## src/rtl/moving_average_filter.sv

```systemverilog
// Multi-channel boxcar (moving-average) filter for interleaved audio samples.
// Each channel keeps a delay line of 2^WINDOW_LOG2 samples and a running sum.
// The registered output is the windowed mean, or the raw input when bypass
// is set. State updates in both modes.
module moving_average_filter #(
  parameter int DATA_WIDTH  = 16,
  parameter int WINDOW_LOG2 = 3,
  parameter int CHANNELS    = 2,
  localparam int CW = (CHANNELS > 1) ? $clog2(CHANNELS) : 1
) (
  input  logic                         clk,
  input  logic                         rst_n,
  input  logic                         enable,
  input  logic signed [DATA_WIDTH-1:0] sample_in,
  input  logic        [CW-1:0]         chan_in,
  input  logic                         bypass,
  input  logic                         clear,
  output logic signed [DATA_WIDTH-1:0] sample_out,
  output logic        [CW-1:0]         chan_out,
  output logic                         out_valid
);

  localparam int N  = 1 << WINDOW_LOG2;
  // The running sum needs WINDOW_LOG2 guard bits so it can never overflow.
  localparam int AW = DATA_WIDTH + WINDOW_LOG2;
  localparam logic [CW:0] CH_LIMIT = (CW + 1)'(CHANNELS);

  // Per-channel filter state.
  logic signed [DATA_WIDTH-1:0]  r_line [CHANNELS][N];
  logic        [WINDOW_LOG2-1:0] r_ptr  [CHANNELS];
  logic signed [AW-1:0]          r_acc  [CHANNELS];

  // Registered output stage.
  logic signed [DATA_WIDTH-1:0]  r_sample_out;
  logic        [CW-1:0]          r_chan_out;
  logic                          r_out_valid;

  logic                          w_in_range;
  logic                          w_accept;
  logic        [CW-1:0]          w_chan;
  logic signed [DATA_WIDTH-1:0]  w_oldest;
  logic signed [AW-1:0]          w_acc_next;
  logic signed [DATA_WIDTH-1:0]  w_avg;

  assign w_in_range = ({1'b0, chan_in} < CH_LIMIT);
  assign w_accept   = enable && !clear && w_in_range;

  // Select the addressed channel, compute its new sum and the windowed mean.
  // All state is read from flops, so a sample for the same channel in the
  // following cycle already sees the updated sum and pointer.
  always_comb begin
    // NOTE: every signal gets a default first so no path leaves it unassigned
    // and no latch is inferred.
    w_chan = '0;
    if (w_in_range) w_chan = chan_in;
    w_oldest   = r_line[w_chan][r_ptr[w_chan]];
    w_acc_next = r_acc[w_chan] + AW'(sample_in) - AW'(w_oldest);
    // The top DATA_WIDTH bits are the sum arithmetically shifted right by
    // WINDOW_LOG2 (floor toward -inf). That value always fits DATA_WIDTH.
    w_avg      = w_acc_next[AW-1:WINDOW_LOG2];
  end

  // Update state on an accepted sample, flush on clear, and register the output.
  always_ff @(posedge clk or negedge rst_n) begin
    if (!rst_n) begin
      // NOTE: the delay lines are reset explicitly, not left to power-up
      // contents. The running sums assume the history starts at zero.
      for (int c = 0; c < CHANNELS; c++) begin
        for (int i = 0; i < N; i++) r_line[c][i] <= '0;
        r_ptr[c] <= '0;
        r_acc[c] <= '0;
      end
      r_sample_out <= '0;
      r_chan_out   <= '0;
      r_out_valid  <= 1'b0;
    end else if (clear) begin
      // The sample offered alongside clear is dropped. The output data holds.
      for (int c = 0; c < CHANNELS; c++) begin
        for (int i = 0; i < N; i++) r_line[c][i] <= '0;
        r_ptr[c] <= '0;
        r_acc[c] <= '0;
      end
      r_out_valid <= 1'b0;
    end else begin
      // NOTE: non-blocking assignments, so every read in this block sees
      // pre-edge values, just as the combinational path above does.
      r_out_valid <= w_accept;
      if (w_accept) begin
        r_line[w_chan][r_ptr[w_chan]] <= sample_in;
        r_ptr[w_chan]                 <= r_ptr[w_chan] + 1'b1;
        r_acc[w_chan]                 <= w_acc_next;
        r_sample_out                  <= bypass ? sample_in : w_avg;
        r_chan_out                    <= w_chan;
      end
    end
  end

  assign sample_out = r_sample_out;
  assign chan_out   = r_chan_out;
  assign out_valid  = r_out_valid;

endmodule
```

## config.mk

```make
export PLATFORM = ihp-sg13g2
export DESIGN_NAME = moving_average_filter
export DESIGN_NICKNAME = d
export VERILOG_FILES = /design/src/rtl/moving_average_filter.sv
export SDC_FILE = /design/constraint.sdc
export NUM_CORES = 1
export LEC_CHECK = 0
export ABC_CLOCK_PERIOD_IN_PS = 5760
export BUFFER_PORTS_ARGS = -buffer_cell sg13g2_buf_2
export CAP_MARGIN = 5
export CORE_MARGIN = 20
export CORE_UTILIZATION = 41
export DETAILED_ROUTE_END_ITERATION = 12
export PLACE_DENSITY = 0.65
export SYNTH_ARGS = -nofsm -noshare
export SYNTH_HDL_FRONTEND = slang
export SYNTH_SLANG_ARGS = --single-unit
```

## constraint.sdc

```tcl
create_clock -name clk -period 5.76 [get_ports clk]
set_input_delay 0.576 -clock clk [delete_from_list [all_inputs] [get_ports clk]]
set_output_delay 0.576 -clock clk [all_outputs]
set_load 0.02 [all_outputs]
```

### Word-level counts from Yosys, hierarchy flattened

Cells that the tools add are included.

* output and inout port bits: 18
* register bits: 318
* input bits: 22

* bitwise logic cells: 3
* mux-type cells: 31
* reductions and logical operators: 6
* $lt $le $gt $ge: 4
* $add $sub $neg: 3

Operators by type and width (count)
* two-way mux 128 bit: 4
* two-way mux 256 bit: 2
* bitwise mux 256 bit: 1
* demux 128 bit (select 1 bit): 1
* two-way mux 19 bit: 4
* two-way mux 38 bit: 2
* two-way mux 16 bit: 4
* binary-select mux 16 bit (select 3 bit): 1
* demux 16 bit (select 3 bit): 1
* bitwise mux 38 bit: 1
* adder 19 x 16 -> 19 bit: 1
* demux 19 bit (select 1 bit): 1
* subtractor 19 x 16 -> 19 bit: 1
* two-way mux 3 bit: 4
* two-way mux 6 bit: 2
* bitwise mux 6 bit: 1
* >= comparator 4 bit (second input constant): 1
* < comparator 4 x 1 -> 1 bit (second input constant): 1
* NOT 3 -> 4 bit: 1
* adder 3 x 1 -> 3 bit (second input constant): 1
* demux 3 bit (select 1 bit): 1
* logical AND 1 bit: 3
* >= comparator 2 bit (second input constant): 1
* < comparator 2 x 1 -> 1 bit (second input constant): 1
* 6 further kinds: 6

### Longest topological paths before layout

Gate-level depths: netlist (run 1).

* depth in word-level cells: 14
* depth in mapped cells: 26
* gate-level depth less buffers: 16

### Worst setup path after synthesis (run 1)

No wires, ideal clock.

* path kind: input to register
* from: input chan_in
* to: register r_acc[36] (netlist name)
* required time: 5.636 ns
* library setup time: 0.124 ns
* buffers on the path: 9
* setup slack: 2.519 ns
* data arrival time: 3.116 ns
* cell stages on the path: 24
* path through: buf_8 > buf_16 > buf_16 > buf_16 > buf_8 > a22oi_1 > a21oi_1 > nor4_2 > xnor2_1 > a21oi_2 > or4_1 > buf_4 > or2_1 > o21ai_1 > a221oi_1 > buf_4 > a21o_1 > buf_4 > a221oi_1 > or3_1 > buf_8 > a21o_2 > nand3_1 > a21oi_2

* longest elaborated chain between the ends: 12

Ends and longest elaborated chain
* start: declaration: RTL line 15 `input logic [CW-1:0] chan_in,`
* NOT 1 -> 2 bit (not written as such) *: RTL line 56, 57, 91
* branches (longest 8 deep; another with adder 19 x 16 -> 19 bit)
* bitwise mux 38 bit *: RTL line 91 `r_acc[w_chan] <= w_acc_next;`
* two-way mux 38 bit *: RTL line 88 `if (w_accept) begin`
* two-way mux 38 bit *: RTL line 76 `end else if (clear) begin`
* end signal: indexed assignment: RTL line 91
* end: declaration: RTL line 31 `logic signed [AW-1:0] r_acc [CHANNELS];`

Every way passes the cells marked *. The select of a mux whose other input is x is not followed.
A chain may end at the register's enable or synchronous reset.

### Worst setup path after layout (run 1)

* from: input chan_in
* to: register r_acc[37] (netlist name)

Same word-level chain as after synthesis.

==> impl_metrics.sql, run 1 <==
INSERT INTO impl_metrics (metric_group, metric, value, unit) VALUES
('placed_design', 'postPlaceCellArea', '34300', 'um^2'),
('sta', 'clock-skew-final', '0.0116', 'ns'),
('synth', 'postSynthNetCount', '2349', ''),
('floorplan', 'floorplan.io_pins', '40', ''),
('cts', 'cts_made_buffers', '49', ''),
('floorplan', 'floorplan.die_area', '110000', 'um^2'),
('finish', 'stdcell_count', '2429', ''),
('worst_setup_path', 'start_kind', 'input port', ''),
('drt', 'drt_first_pass_iters', '4', ''),
('cts', 'numClockSinks', '318', ''),
('synth', 'synth_cells', '2327', ''),
('power', 'cellPowerDensity', '160', 'nW/um^2'),
('synth', 'post_synth_num_cell_types', '40', ''),
('worst_setup_path', 'crit_path_max_fanout', '8', ''),
('finish', 'register_area', '15600', 'um^2'),
('worst_setup_path', 'r2r_start', 'r_ptr[4]', ''),
('cts', 'cts_setup_buffers', '0', ''),
('finish', 'filler_cells', '5095', ''),
('min_path', 'whs_path_depth', '2', ''),
('job', 'drv.max_cap_violation_count', '0', ''),
('drt', 'drt-wirelength-per-cell', '36.2', 'um'),
('placed_design', 'numPortBuffers', '39', ''),
('sta', 'final.min_clock_period', '4.53', 'ns'),
('cts', 'clkLatencyLatePin', '0.28', 'ns'),
('placed_design', 'gp_routability_congestion', '0.566', ''),
('cts', 'clock_tree_from_tritoncts', 'built', ''),
('min_path', 'hold_start', 'sample_out[2]', ''),
('floorplan', 'die_height', '331', 'um'),
('sta', 'fanout_violations', '0', ''),
('placed_design', 'placed_cells', '2379', ''),
('drt', 'routed_via_density', '7.11', ''),
('finish', 'antennaDiodeCount', '0', ''),
('synth', 'netlist_area', '34700', 'um^2'),
('floorplan', 'fp.dieW', '331', 'um'),
('floorplan', 'floorplan_row_count', '76', ''),
('cts', 'clock_tree.htree_level_count', '3', ''),
('sta', 'maxSlewViolCount', '0', ''),
('sta', 'timing.hold.ws', '0.277', 'ns'),
('placed_design', 'hpwl', '69.4', 'mm'),
('worst_setup_path', 'worst_ep_arrival_time', '4.67', 'ns'),
('finish', 'post-route-cell-area', '36500', 'um^2'),
('synth', 'avgSynthCellArea', '14.9', 'um^2'),
('finish', 'ratio_of_cells_with_drive_above_1_in_the_final_layout', '0.0469', ''),
('sta', 'share_of_the_cycle_needed_by_the_critical_path_after_routing', '0.787', ''),
('status', 'result_of_the_run', 'finished, final reports clean', ''),
('cts', 'cts_resized', '0', ''),
('finish', 'multi_input_comb_area', '16200', 'um^2'),
('floorplan', 'design.core.area', '83400', 'um^2'),
('finish', 'final_cell_mix', '634 x sg13g2_nand2_1, 348 x sg13g2_a21oi_1, 318 x sg13g2_dfrbpq_1, 275 x sg13g2_buf_1, 100 x sg13g2_mux2_1', ''),
('global_routing', 'grt_antenna_before_repair', '0', ''),
('global_routing', 'grt_pass1_wl', '129', 'mm'),
('cts', 'post_cts_hold_buffer_count', '0', ''),
('worst_setup_path', 'timing.critical_path.to_type', 'flip-flop', ''),
('synth', 'number_of_warnings_reported_in_the_yosys_synthesis_log', '1', ''),
('finish', 'postLayoutCoreUtil', '0.438', ''),
('synth', 'yosysSeqAreaShare', '0.449', ''),
('cts', 'root_buffer', 'sg13g2_buf_16', ''),
('power', 'power.static_leakage', '3090', 'nW'),
('drt', 'dr_total_vias', '17300', ''),
('finish', 'commonest_non_fill_non_tap_cell_in_the_layout', 'sg13g2_nand2_1', ''),
('cts', 'clk_pin_slew_worst_paths', '0.02', 'ns'),
('global_routing', 'global_route.overflow_total', '0', ''),
('sta', 'worst-slew-pin-transition', '0.549', 'ns'),
('sta', 'slew_headroom', '0.781', ''),
('worst_setup_path', 'timing.reg2reg.worst_path_depth', '17', ''),
('sta', 'sum_of_negative_setup_slack', '0', 'ns'),
('power', 'max_ir_drop_vdd', '4.20', 'mV'),
('sta', 'grt_setup_unrepaired', 'no', ''),
('drt', 'routed_wirelength', '87.9', 'mm'),
('min_path', 'timing.hold.worst_endpoint', 'sample_out[2]', ''),
('drt', 'post-route-drc-count', '0', '');
## sequential cells by signal (all words and copies together), names as in the netlist
name and flops:
chan_out 1, r_acc 38, sample_out 16, out_valid 1, r_line 256, r_ptr 6
## metrics by stage
step                setup slack [ns]  power (mW)
CTS                             1.48        5.81
finish                          1.23        5.83
detailed placement              1.20        3.92
global placement                1.48        3.90
floorplan                       2.52        3.72
global route                    1.00        5.97
## per-layer routing
metal,GRT usage,vias to the layer above,routed length [um]
Metal5,0.000536,-,184
Metal4,0.00939,13,6730
Metal3,0.171,799,40400
Metal2,0.241,8256,40600
Metal1,-,8196,-
## kinds of logic after synthesis
logic type / after synthesis / synth area share
compound gates: 508 / 0.141
xor+xnor: 62 / 0.0259
buf+inv: 294 / 0.0848
flops: 318 / 0.449
mux: 101 / 0.0534
simple gates: 1044 / 0.246
## cell usage after synthesis
cell | number | area [um^2]
sg13g2_a21o_1 | 27 | 343
sg13g2_a21o_2 | 1 | 14.5
sg13g2_a21oi_1 | 348 | 3160
sg13g2_a21oi_2 | 5 | 72.6
sg13g2_a221oi_1 | 20 | 290
sg13g2_a22oi_1 | 32 | 347
sg13g2_and2_1 | 41 | 372
sg13g2_and3_1 | 18 | 229
sg13g2_and4_1 | 3 | 43.5
sg13g2_and4_2 | 1 | 16.3
sg13g2_buf_1 | 190 | 1380
sg13g2_buf_16 | 10 | 454
sg13g2_buf_2 | 20 | 181
sg13g2_buf_4 | 28 | 406
sg13g2_buf_8 | 15 | 354
sg13g2_dfrbpq_1 | 318 | 15600
sg13g2_inv_1 | 30 | 163
sg13g2_inv_2 | 1 | 7.26
sg13g2_mux2_1 | 100 | 1810
sg13g2_mux4_1 | 1 | 38.1
sg13g2_nand2_1 | 634 | 4600
sg13g2_nand2_2 | 2 | 21.8
sg13g2_nand2b_1 | 36 | 327
sg13g2_nand3_1 | 65 | 590
sg13g2_nand3b_1 | 22 | 279
sg13g2_nand4_1 | 20 | 218
sg13g2_nor2_1 | 99 | 719
sg13g2_nor2_2 | 3 | 32.7
sg13g2_nor2b_1 | 34 | 308
sg13g2_nor2b_2 | 1 | 12.7
sg13g2_nor3_1 | 24 | 218
sg13g2_nor3_2 | 2 | 32.7
sg13g2_nor4_1 | 8 | 87.1
sg13g2_nor4_2 | 8 | 174
sg13g2_o21ai_1 | 75 | 680
sg13g2_or2_1 | 13 | 118
sg13g2_or3_1 | 7 | 88.9
sg13g2_or4_1 | 3 | 43.5
sg13g2_xnor2_1 | 52 | 755
sg13g2_xor2_1 | 10 | 145
## how the worst max path moves through the flow
stage                  from        end  slack (ns)
floorplan           chan_in  r_acc[36]        2.52
global placement    chan_in  r_acc[37]        1.48
detailed placement  chan_in  r_acc[37]        1.20
CTS                 chan_in  r_acc[37]        1.48
global route        chan_in  r_acc[37]        1.00
finish              chan_in  r_acc[37]        1.23
## layout make-up
type	count	share of cell area
Multi-Input combinational cell	1715	0.443
Sequential cell	318	0.426
Timing Repair Buffer	315	0.0646
Clock buffer	49	0.0608
Inverter	31	0.00467
Clock inverter	1	0.000199
## critical path, stage by stage
cell,delay (ns)
sg13g2_buf_2,0.10
sg13g2_buf_1,0.15
sg13g2_buf_1,0.15
sg13g2_buf_1,0.13
sg13g2_buf_1,0.14
sg13g2_nor2b_1,0.27
sg13g2_nor2_1,0.25
sg13g2_a21oi_1,0.19
sg13g2_nor4_2,0.08
sg13g2_a221oi_1,0.44
sg13g2_nand2_1,0.21
sg13g2_a21oi_1,0.16
sg13g2_a21oi_1,0.13
sg13g2_or3_1,0.23
sg13g2_a221oi_1,0.47
sg13g2_a221oi_1,0.19
sg13g2_nor4_1,0.30
sg13g2_a221oi_1,0.16
sg13g2_xnor2_1,0.15
sg13g2_nor2_1,0.07
sg13g2_nor3_1,0.11
## power by group
part	internal [mW]	switching (mW)	total (mW)
Sequential	3.11	0.0328	3.14
Combinational	0.272	0.491	0.763
Clock	1.24	0.678	1.92
Total	4.62	1.20	5.83
(Power assumes the default switching activity.)
==> inputs of run 2 (changes only) <==
--- a/config.mk
+++ b/config.mk
@@ -5,7 +5,7 @@
 export SDC_FILE = /design/constraint.sdc
 export NUM_CORES = 1
 export LEC_CHECK = 0
-export ABC_CLOCK_PERIOD_IN_PS = 5760
+export ABC_CLOCK_PERIOD_IN_PS = 4200
 export BUFFER_PORTS_ARGS = -buffer_cell sg13g2_buf_2
 export CAP_MARGIN = 5
 export CORE_MARGIN = 20
==> constraint.sdc (replaced) <==
create_clock -name clk -period 4.2 [get_ports clk]
set_input_delay 0.42 -clock clk [delete_from_list [all_inputs] [get_ports clk]]
set_output_delay 0.42 -clock clk [all_outputs]
set_load 0.02 [all_outputs]
==> run 2 against run 1 <==
Net effect: sequential power increased by 37%; cell count grew 0.91%; sequential cell count did not move; highest routed layer unchanged; critical path type is now reg -> reg; global-route usage about the same; clock skew fell by 0.0039 ns; first-iteration DRC count is 0.96% lower; power is 37% higher; worst hold slack improved by 0.0044 ns.
==> impl_metrics.sql, run 2 (synthesized netlist as in run 1, its figures left out) <==
INSERT INTO impl_metrics (metric_group, metric, value, unit) VALUES
('floorplan', 'tapcell.inserted', '0', ''),
('power', 'max_ir_drop_vdd', '5.78', 'mV'),
('finish', 'post-route-cell-area', '36700', 'um^2'),
('worst_setup_path', 'critical_path_required', '4.35', 'ns'),
('worst_setup_path', 'timing.critical_path.buf_inv', '2', ''),
('drt', 'wl_metal2', '41.3', 'mm'),
('global_routing', 'grt_antenna_before_repair', '0', ''),
('worst_setup_path', 'crit_path_max_fanout', '8', ''),
('power', 'switchingPower', '1.65', 'mW'),
('worst_setup_path', 'worst_path_max_delay_cell', 'sg13g2_nand4_1', ''),
('sta', 'fin_ws', '0.278', 'ns'),
('drt', 'dr_total_vias', '17400', ''),
('power', 'share_seq_of_total_power', '0.539', ''),
('sta', 'worst-slew-pin-transition', '0.592', 'ns'),
('floorplan', 'fp.dieW', '331', 'um'),
('cts', 'cts_made_buffers', '49', ''),
('power', 'power.static_leakage', '3090', 'nW'),
('placed_design', 'numPortBuffers', '39', ''),
('sta', 'slew_headroom', '0.764', ''),
('cts', 'numClockSinks', '318', ''),
('min_path', 'hold_class', 'reg -> reg', ''),
('worst_setup_path', 'timing_worst_setup_path_type', 'reg -> reg', ''),
('drt', 'routed_via_density', '7.10', ''),
('drt', 'drt_first_pass_iters', '5', ''),
('finish', 'finish.net_count', '2474', ''),
('power', 'cellPowerDensity', '218', 'nW/um^2'),
('floorplan', 'floorplan.io_pins', '40', ''),
('drt', 'drt-wirelength-per-cell', '35.6', 'um'),
('finish', 'largest_reg_flops', '256', ''),
('worst_setup_path', 'timing.critical_path.mode_cell', 'sg13g2_a221oi_1', ''),
('worst_setup_path', 'cp_top_family', 'simple AND/OR/NAND/NOR gates', ''),
('drt', 'routed_wirelength', '87.3', 'mm'),
('finish', 'final_cell_mix', '634 x sg13g2_nand2_1, 348 x sg13g2_a21oi_1, 318 x sg13g2_dfrbpq_1, 283 x sg13g2_buf_1, 100 x sg13g2_mux2_1', ''),
('finish', 'ratio_of_cells_with_drive_above_1_in_the_final_layout', '0.0522', ''),
('finish', 'commonest_non_fill_non_tap_cell_in_the_layout', 'sg13g2_nand2_1', ''),
('placed_design', 'hpwl', '69.0', 'mm'),
('power', 'total_power_after_layout', '8.00', 'mW'),
('floorplan', 'floorplan_row_count', '76', ''),
('finish', 'antennaDiodeCount', '0', ''),
('floorplan', 'design.core.area', '83400', 'um^2'),
('finish', 'area_growth_from_synthesis_to_layout', '5.78', '%'),
('drt', 'ant_nets', '0', ''),
('global_routing', 'grt_pass1_wl', '129', 'mm'),
('sta', 'final-hold-violation-count', '0', ''),
('worst_setup_path', 'start_kind', 'flip-flop', ''),
('sta', 'share_of_the_cycle_needed_by_the_critical_path_after_routing', '0.934', ''),
('floorplan', 'floorplan.die_area', '110000', 'um^2'),
('finish', 'largest_register', 'r_line', ''),
('cts', 'clkLatencyLatePin', '0.27', 'ns'),
('drt', 'metal3WireLength', '40.4', 'mm'),
('cts', 'clock_tree.htree_level_count', '3', ''),
('sta', 'clock-skew-final', '0.00767', 'ns'),
('sta', 'timing.hold.ws', '0.281', 'ns'),
('power', 'switching_share', '0.206', ''),
('worst_setup_path', 'worst_path_largest_cell_delay', '0.34', 'ns'),
('power', 'share_clk_of_total_power', '0.329', ''),
('cts', 'root_buffer', 'sg13g2_buf_16', ''),
('global_routing', 'number_of_global_route_vias_before_repair', '17000', ''),
('job', 'drv.max_cap_violation_count', '0', ''),
('worst_setup_path', 'timing.critical_path.cells', 'buf_1 > buf_1 > mux2_1 > nand2b_1 > nand4_1 > nor4_1 > or3_1 > a221oi_1 > or4_1 > or2_1 > o21ai_1 > a221oi_1 > a21o_1 > a221oi_1 > or3_1 > a21o_2 > nand3_1 > a21oi_2', ''),
('power', 'p_int', '6.35', 'mW'),
('placed_design', 'gp_routability_congestion', '0.560', ''),
('sta', 'max_freq', '255', 'MHz'),
('floorplan', 'initial_utilization', '0.416', ''),
('worst_setup_path', 'worst_ep_arrival_time', '4.07', 'ns'),
('cts', 'cts_resized', '0', ''),
('sta', 'fanout_violations', '0', ''),
('drt', 'drt_iter0_markers', '1242', ''),
('sta', 'final.min_clock_period', '3.92', 'ns'),
('global_routing', 'grt_max_degree', '9', ''),
('cts', 'largest_buffer_count_on_any_clock_path', '3', ''),
('finish', 'filler_cells', '5065', ''),
('drt', 'metal4_length', '5.53', 'mm'),
('placed_design', 'place_worst_setup_slack', '0.167', 'ns'),
('floorplan', 'die_height', '331', 'um'),
('placed_design', 'postPlaceCellArea', '34500', 'um^2'),
('drt', 'post-route-drc-count', '0', ''),
('sta', 'final_number_of_setup_violating_endpoints', '0', ''),
('sta', 'sum_of_negative_setup_slack', '0', 'ns'),
('cts', 'post_cts_hold_buffer_count', '0', ''),
('status', 'result_of_the_run', 'finished, final reports clean', ''),
('worst_setup_path', 'timing.critical_path.to_type', 'flip-flop', ''),
('cts', 'clock_tree_from_tritoncts', 'built', ''),
('global_routing', 'grtUsageTotal', '0.103', ''),
('power', 'pwr-share-comb', '0.132', ''),
('sta', 'grt_setup_unrepaired', 'no', ''),
('sta', 'maxSlewViolCount', '0', ''),
('global_routing', 'global_route.overflow_total', '0', ''),
('cts', 'clk_pin_slew_worst_paths', '0.02', 'ns');
## run 2: worst register-to-register path, delay by kind of cell (launching register included)
kind            cells  stage delay, ns
compound gates      7            1.13
buf+inv             2            0.53
flops               1            0.31
mux                 1            0.26
simple gates        8            1.58
## run 2: area by class of cell
type / instances / area, um^2 / share of cell area
clock buffers: 49 / 2220 / 0.0605
clock inverters: 1 / 7.26 / 0.000198
inverters: 31 / 171 / 0.00464
multi-input cells: 1715 / 16200 / 0.441
flip-flops and latches: 318 / 15600 / 0.424
repair buffers: 337 / 2550 / 0.0694
## run 2: path summary, 6_finish.rpt
| check | start | to | slack [ns] | cells past startpoint |
|---|---|---|---|---|
| max in group asynchronous | rst_n | r_line[117] | 2.54 | 6 |
| min in group asynchronous | rst_n | r_line[135] | 0.34 | 1 |
| worst min register to register | sample_out[3] | sample_out[3] | 0.28 | 2 |
| worst min-delay path | sample_out[3] | sample_out[3] | 0.28 | 2 |
| worst max register to register | r_ptr[0] | r_acc[17] | 0.28 | 18 |
| worst max-delay path | r_ptr[0] | r_acc[17] | 0.28 | 18 |
## run 2: stage by stage
step	util	cells
2_1_floorplan	-	2327
5_1_grt	0.440	2451
4_1_cts	0.440	2449
6_report	0.440	2451
3_5_place_dp	0.413	2399
3_3_place_gp	0.413	2399
## run 2: layer usage
| layer | track usage | vias to the layer above | share of wire |
|---|---|---|---|
| Metal1 | - | 8232 | - |
| Metal2 | 0.243 | 8427 | 0.47 |
| Metal3 | 0.170 | 728 | 0.46 |
| Metal4 | 0.00717 | 13 | 0.063 |
| Metal5 | 0 | - | 0.0010 |
## run 2: power by group through the flow
stage          Combinational [mW]  Sequential (mW)  Clock (mW)
2_1_floorplan               0.744             4.36           0
3_3_place_gp                 1.02             4.34           0
3_5_place_dp                 1.03             4.35           0
4_1_cts                      1.04             4.31        2.62
5_1_grt                      1.15             4.32        2.73
6_report                     1.05             4.31        2.63
## run 2: timing repair
| action | CTS | global route |
|---|---|---|
| setup buffers | 0 | 2 |
| endpoints found under the hold margin | 0 | 0 |
| endpoints found under the setup margin | 0 | 1 |
==> inputs of run 3 (changes only) <==
--- a/config.mk
+++ b/config.mk
@@ -5,13 +5,13 @@
 export SDC_FILE = /design/constraint.sdc
 export NUM_CORES = 1
 export LEC_CHECK = 0
-export ABC_CLOCK_PERIOD_IN_PS = 4200
 export BUFFER_PORTS_ARGS = -buffer_cell sg13g2_buf_2
 export CAP_MARGIN = 5
 export CORE_MARGIN = 20
 export CORE_UTILIZATION = 41
 export DETAILED_ROUTE_END_ITERATION = 12
 export PLACE_DENSITY = 0.65
+export REMOVE_ABC_BUFFERS = 1
 export SYNTH_ARGS = -nofsm -noshare
 export SYNTH_HDL_FRONTEND = slang
 export SYNTH_SLANG_ARGS = --single-unit
==> run 3 against run 2 <==
Net effect: highest routed layer unchanged; largest power group unchanged; first-iteration DRC count increased by 7.8%; clock skew grew 0.0031 ns; largest cell class unchanged; cell count did not move; via count down 0.41%; fmax rose by 2.2%.
==> impl_metrics.sql, run 3 (synthesized netlist as in run 1, its figures left out) <==
INSERT INTO impl_metrics (metric_group, metric, value, unit) VALUES
('status', 'result_of_the_run', 'finished, final reports clean', ''),
('finish', 'antennaDiodeCount', '0', ''),
('placed_design', 'placed_cells', '2401', ''),
('worst_setup_path', 'start_kind', 'flip-flop', ''),
('power', 'switchingPower', '1.63', 'mW'),
('floorplan', 'tapcell.inserted', '0', ''),
('sta', 'final-hold-violation-count', '0', ''),
('finish', 'multi_input_comb_area', '16200', 'um^2'),
('worst_setup_path', 'timing_worst_setup_path_type', 'reg -> reg', ''),
('sta', 'sum_of_negative_setup_slack', '0', 'ns'),
('global_routing', 'grt_max_degree', '9', ''),
('worst_setup_path', 'critical_path_required', '4.33', 'ns'),
('cts', 'largest_buffer_count_on_any_clock_path', '3', ''),
('floorplan', 'initial_utilization', '0.416', ''),
('cts', 'clk_pin_slew_worst_paths', '0.02', 'ns'),
('worst_setup_path', 'r2r_start', 'r_ptr[2]', ''),
('min_path', 'timing.hold.worst_endpoint', 'sample_out[12]', ''),
('worst_setup_path', 'timing.critical_path.buf_inv', '4', ''),
('cts', 'cts_made_buffers', '49', ''),
('finish', 'finish.net_count', '2474', ''),
('power', 'total_power_after_layout', '7.98', 'mW'),
('global_routing', 'grtUsageTotal', '0.105', ''),
('drt', 'drt_first_pass_iters', '5', ''),
('finish', 'ratio_of_cells_with_drive_above_1_in_the_final_layout', '0.0522', ''),
('worst_setup_path', 'ff2ff_setup_slack', '0.36', 'ns'),
('finish', 'register_area', '15600', 'um^2'),
('placed_design', 'numPortBuffers', '39', ''),
('power', 'share_clk_of_total_power', '0.329', ''),
('global_routing', 'global_route.overflow_total', '0', ''),
('placed_design', 'gp_routability_congestion', '0.584', ''),
('drt', 'routed_via_density', '7.07', ''),
('worst_setup_path', 'worst_ep_arrival_time', '3.97', 'ns'),
('drt', 'post-route-drc-count', '0', ''),
('finish', 'commonest_non_fill_non_tap_cell_in_the_layout', 'sg13g2_nand2_1', ''),
('cts', 'root_buffer', 'sg13g2_buf_16', ''),
('finish', 'final_cell_mix', '634 x sg13g2_nand2_1, 348 x sg13g2_a21oi_1, 318 x sg13g2_dfrbpq_1, 283 x sg13g2_buf_1, 100 x sg13g2_mux2_1', ''),
('finish', 'largest_reg_flops', '256', ''),
('finish', 'stdcell_count', '2451', ''),
('worst_setup_path', 'worst_path_max_delay_cell', 'sg13g2_a221oi_1', ''),
('sta', 'maxSlewViolCount', '0', ''),
('floorplan', 'design.core.area', '83400', 'um^2'),
('power', 'share_seq_of_total_power', '0.541', ''),
('worst_setup_path', 'crit_path_max_fanout', '8', ''),
('finish', 'largest_register', 'r_line', ''),
('sta', 'grt_setup_unrepaired', 'no', ''),
('global_routing', 'number_of_global_route_vias_before_repair', '16800', ''),
('worst_setup_path', 'worst-path-stages', '20', ''),
('sta', 'final_number_of_setup_violating_endpoints', '0', ''),
('sta', 'worst-slew-pin-transition', '0.539', 'ns'),
('sta', 'clock-skew-final', '0.0108', 'ns'),
('placed_design', 'postPlaceCellArea', '34500', 'um^2'),
('global_routing', 'grt_pass1_wl', '130', 'mm'),
('worst_setup_path', 'worst_path_largest_cell_delay', '0.40', 'ns'),
('worst_setup_path', 'reg2reg_to', 'r_acc[18]', ''),
('sta', 'slew_headroom', '0.785', ''),
('sta', 'fanout_violations', '0', ''),
('drt', 'ant_nets', '0', ''),
('cts', 'cts_setup_buffers', '0', ''),
('floorplan', 'floorplan_row_count', '76', ''),
('worst_setup_path', 'timing.critical_path.cells', 'buf_1 > buf_2 > nand3_1 > buf_1 > nand2_1 > nand2_1 > nand4_1 > nand2b_1 > a21o_1 > and2_1 > nor4_1 > o21ai_1 > a221oi_1 > buf_1 > a221oi_1 > nor4_1 > a221oi_1 > xnor2_1 > nor2_1 > nor3_1', ''),
('drt', 'drt-wirelength-per-cell', '36.4', 'um'),
('power', 'p_int', '6.35', 'mW'),
('sta', 'share_of_the_cycle_needed_by_the_critical_path_after_routing', '0.914', ''),
('job', 'drv.max_cap_violation_count', '0', ''),
('floorplan', 'die_height', '331', 'um'),
('worst_setup_path', 'timing.critical_path.to_type', 'flip-flop', ''),
('floorplan', 'fp.dieW', '331', 'um'),
('min_path', 'whs_path_depth', '2', ''),
('worst_setup_path', 'cp_top_family', 'simple AND/OR/NAND/NOR gates', ''),
('power', 'pwr-share-comb', '0.131', ''),
('cts', 'clkLatencyLatePin', '0.28', 'ns'),
('drt', 'drt_iter0_markers', '1339', ''),
('cts', 'numClockSinks', '318', ''),
('min_path', 'hold_start', 'sample_out[12]', ''),
('floorplan', 'floorplan.die_area', '110000', 'um^2'),
('cts', 'clock_tree.htree_level_count', '3', ''),
('finish', 'area_growth_from_synthesis_to_layout', '5.80', '%'),
('power', 'power.static_leakage', '3080', 'nW'),
('placed_design', 'hpwl', '70.7', 'mm'),
('cts', 'post_cts_hold_buffer_count', '0', ''),
('finish', 'post-route-cell-area', '36700', 'um^2'),
('global_routing', 'grt_antenna_before_repair', '0', ''),
('min_path', 'hold_class', 'reg -> reg', ''),
('power', 'switching_share', '0.205', ''),
('cts', 'clock_tree_from_tritoncts', 'built', ''),
('floorplan', 'floorplan.io_pins', '40', ''),
('drt', 'dr_total_vias', '17300', ''),
('power', 'cellPowerDensity', '217', 'nW/um^2'),
('power', 'max_ir_drop_vdd', '5.22', 'mV'),
('cts', 'cts_resized', '0', ''),
('finish', 'filler_cells', '5040', ''),
('drt', 'routed_wirelength', '89.3', 'mm'),
('sta', 'final.min_clock_period', '3.84', 'ns'),
('sta', 'max_freq', '261', 'MHz'),
('worst_setup_path', 'timing.reg2reg.worst_path_depth', '20', '');
-- run 3: cell count changes in the layout (fill, tap and decap cells not counted) --
cell          previous run  this run
sg13g2_buf_4             1         0
sg13g2_buf_8             0         1
-- run 3: area by class of cell --
class	instances	area share
clock buffer	49	0.0605
clock inverter	1	0.000198
inverter	31	0.00464
multi-input combinational	1715	0.441
sequential	318	0.424
timing repair buffer	337	0.0697
-- run 3: power by group through the flow --
| stage | clock network, mW | logic [mW] | registers [mW] |
|---|---|---|---|
| 2_1_floorplan | 0 | 0.589 | 4.37 |
| 3_3_place_gp | 0 | 1.01 | 4.35 |
| 3_5_place_dp | 0 | 1.03 | 4.35 |
| 4_1_cts | 2.62 | 1.03 | 4.32 |
| 5_1_grt | 2.73 | 1.13 | 4.32 |
| 6_report | 2.63 | 1.04 | 4.32 |
-- run 3: routing by layer --
metal | vias to the layer above | GRT usage | wire length [um]
Metal5 | - | 0.000693 | 277
Metal4 | 30 | 0.0103 | 7020
Metal3 | 809 | 0.174 | 40900
Metal2 | 8251 | 0.244 | 41000
Metal1 | 8239 | - | -
-- run 3: worst max-delay path by stage --
stage	start	to	slack (ns)
after floorplan	r_ptr[0]	r_acc[36]	0.58
after global routing	r_ptr[0]	r_acc[36]	0.10
after CTS	r_ptr[0]	r_acc[17]	0.37
final	r_ptr[2]	r_acc[18]	0.36
after detailed placement	chan_in	r_acc[18]	0.31
after global placement	chan_in	r_acc[37]	0.36
-- run 3: stage by stage --
step           hold WS, ns  setup slack (ns)  utilization
2_1_floorplan        0.269             0.576            -
3_3_place_gp         0.272             0.360        0.414
3_5_place_dp         0.275             0.307        0.414
4_1_cts              0.282             0.366        0.440
5_1_grt              0.294             0.102        0.440
6_report             0.276             0.361        0.440
-- run 3: worst min-delay path: cells and delay by family, from the launching register on --
kind / cells / cell delay (ns)
compound gates: 1 / 0.04
flops: 1 / 0.17
simple gates: 1 / 0.03
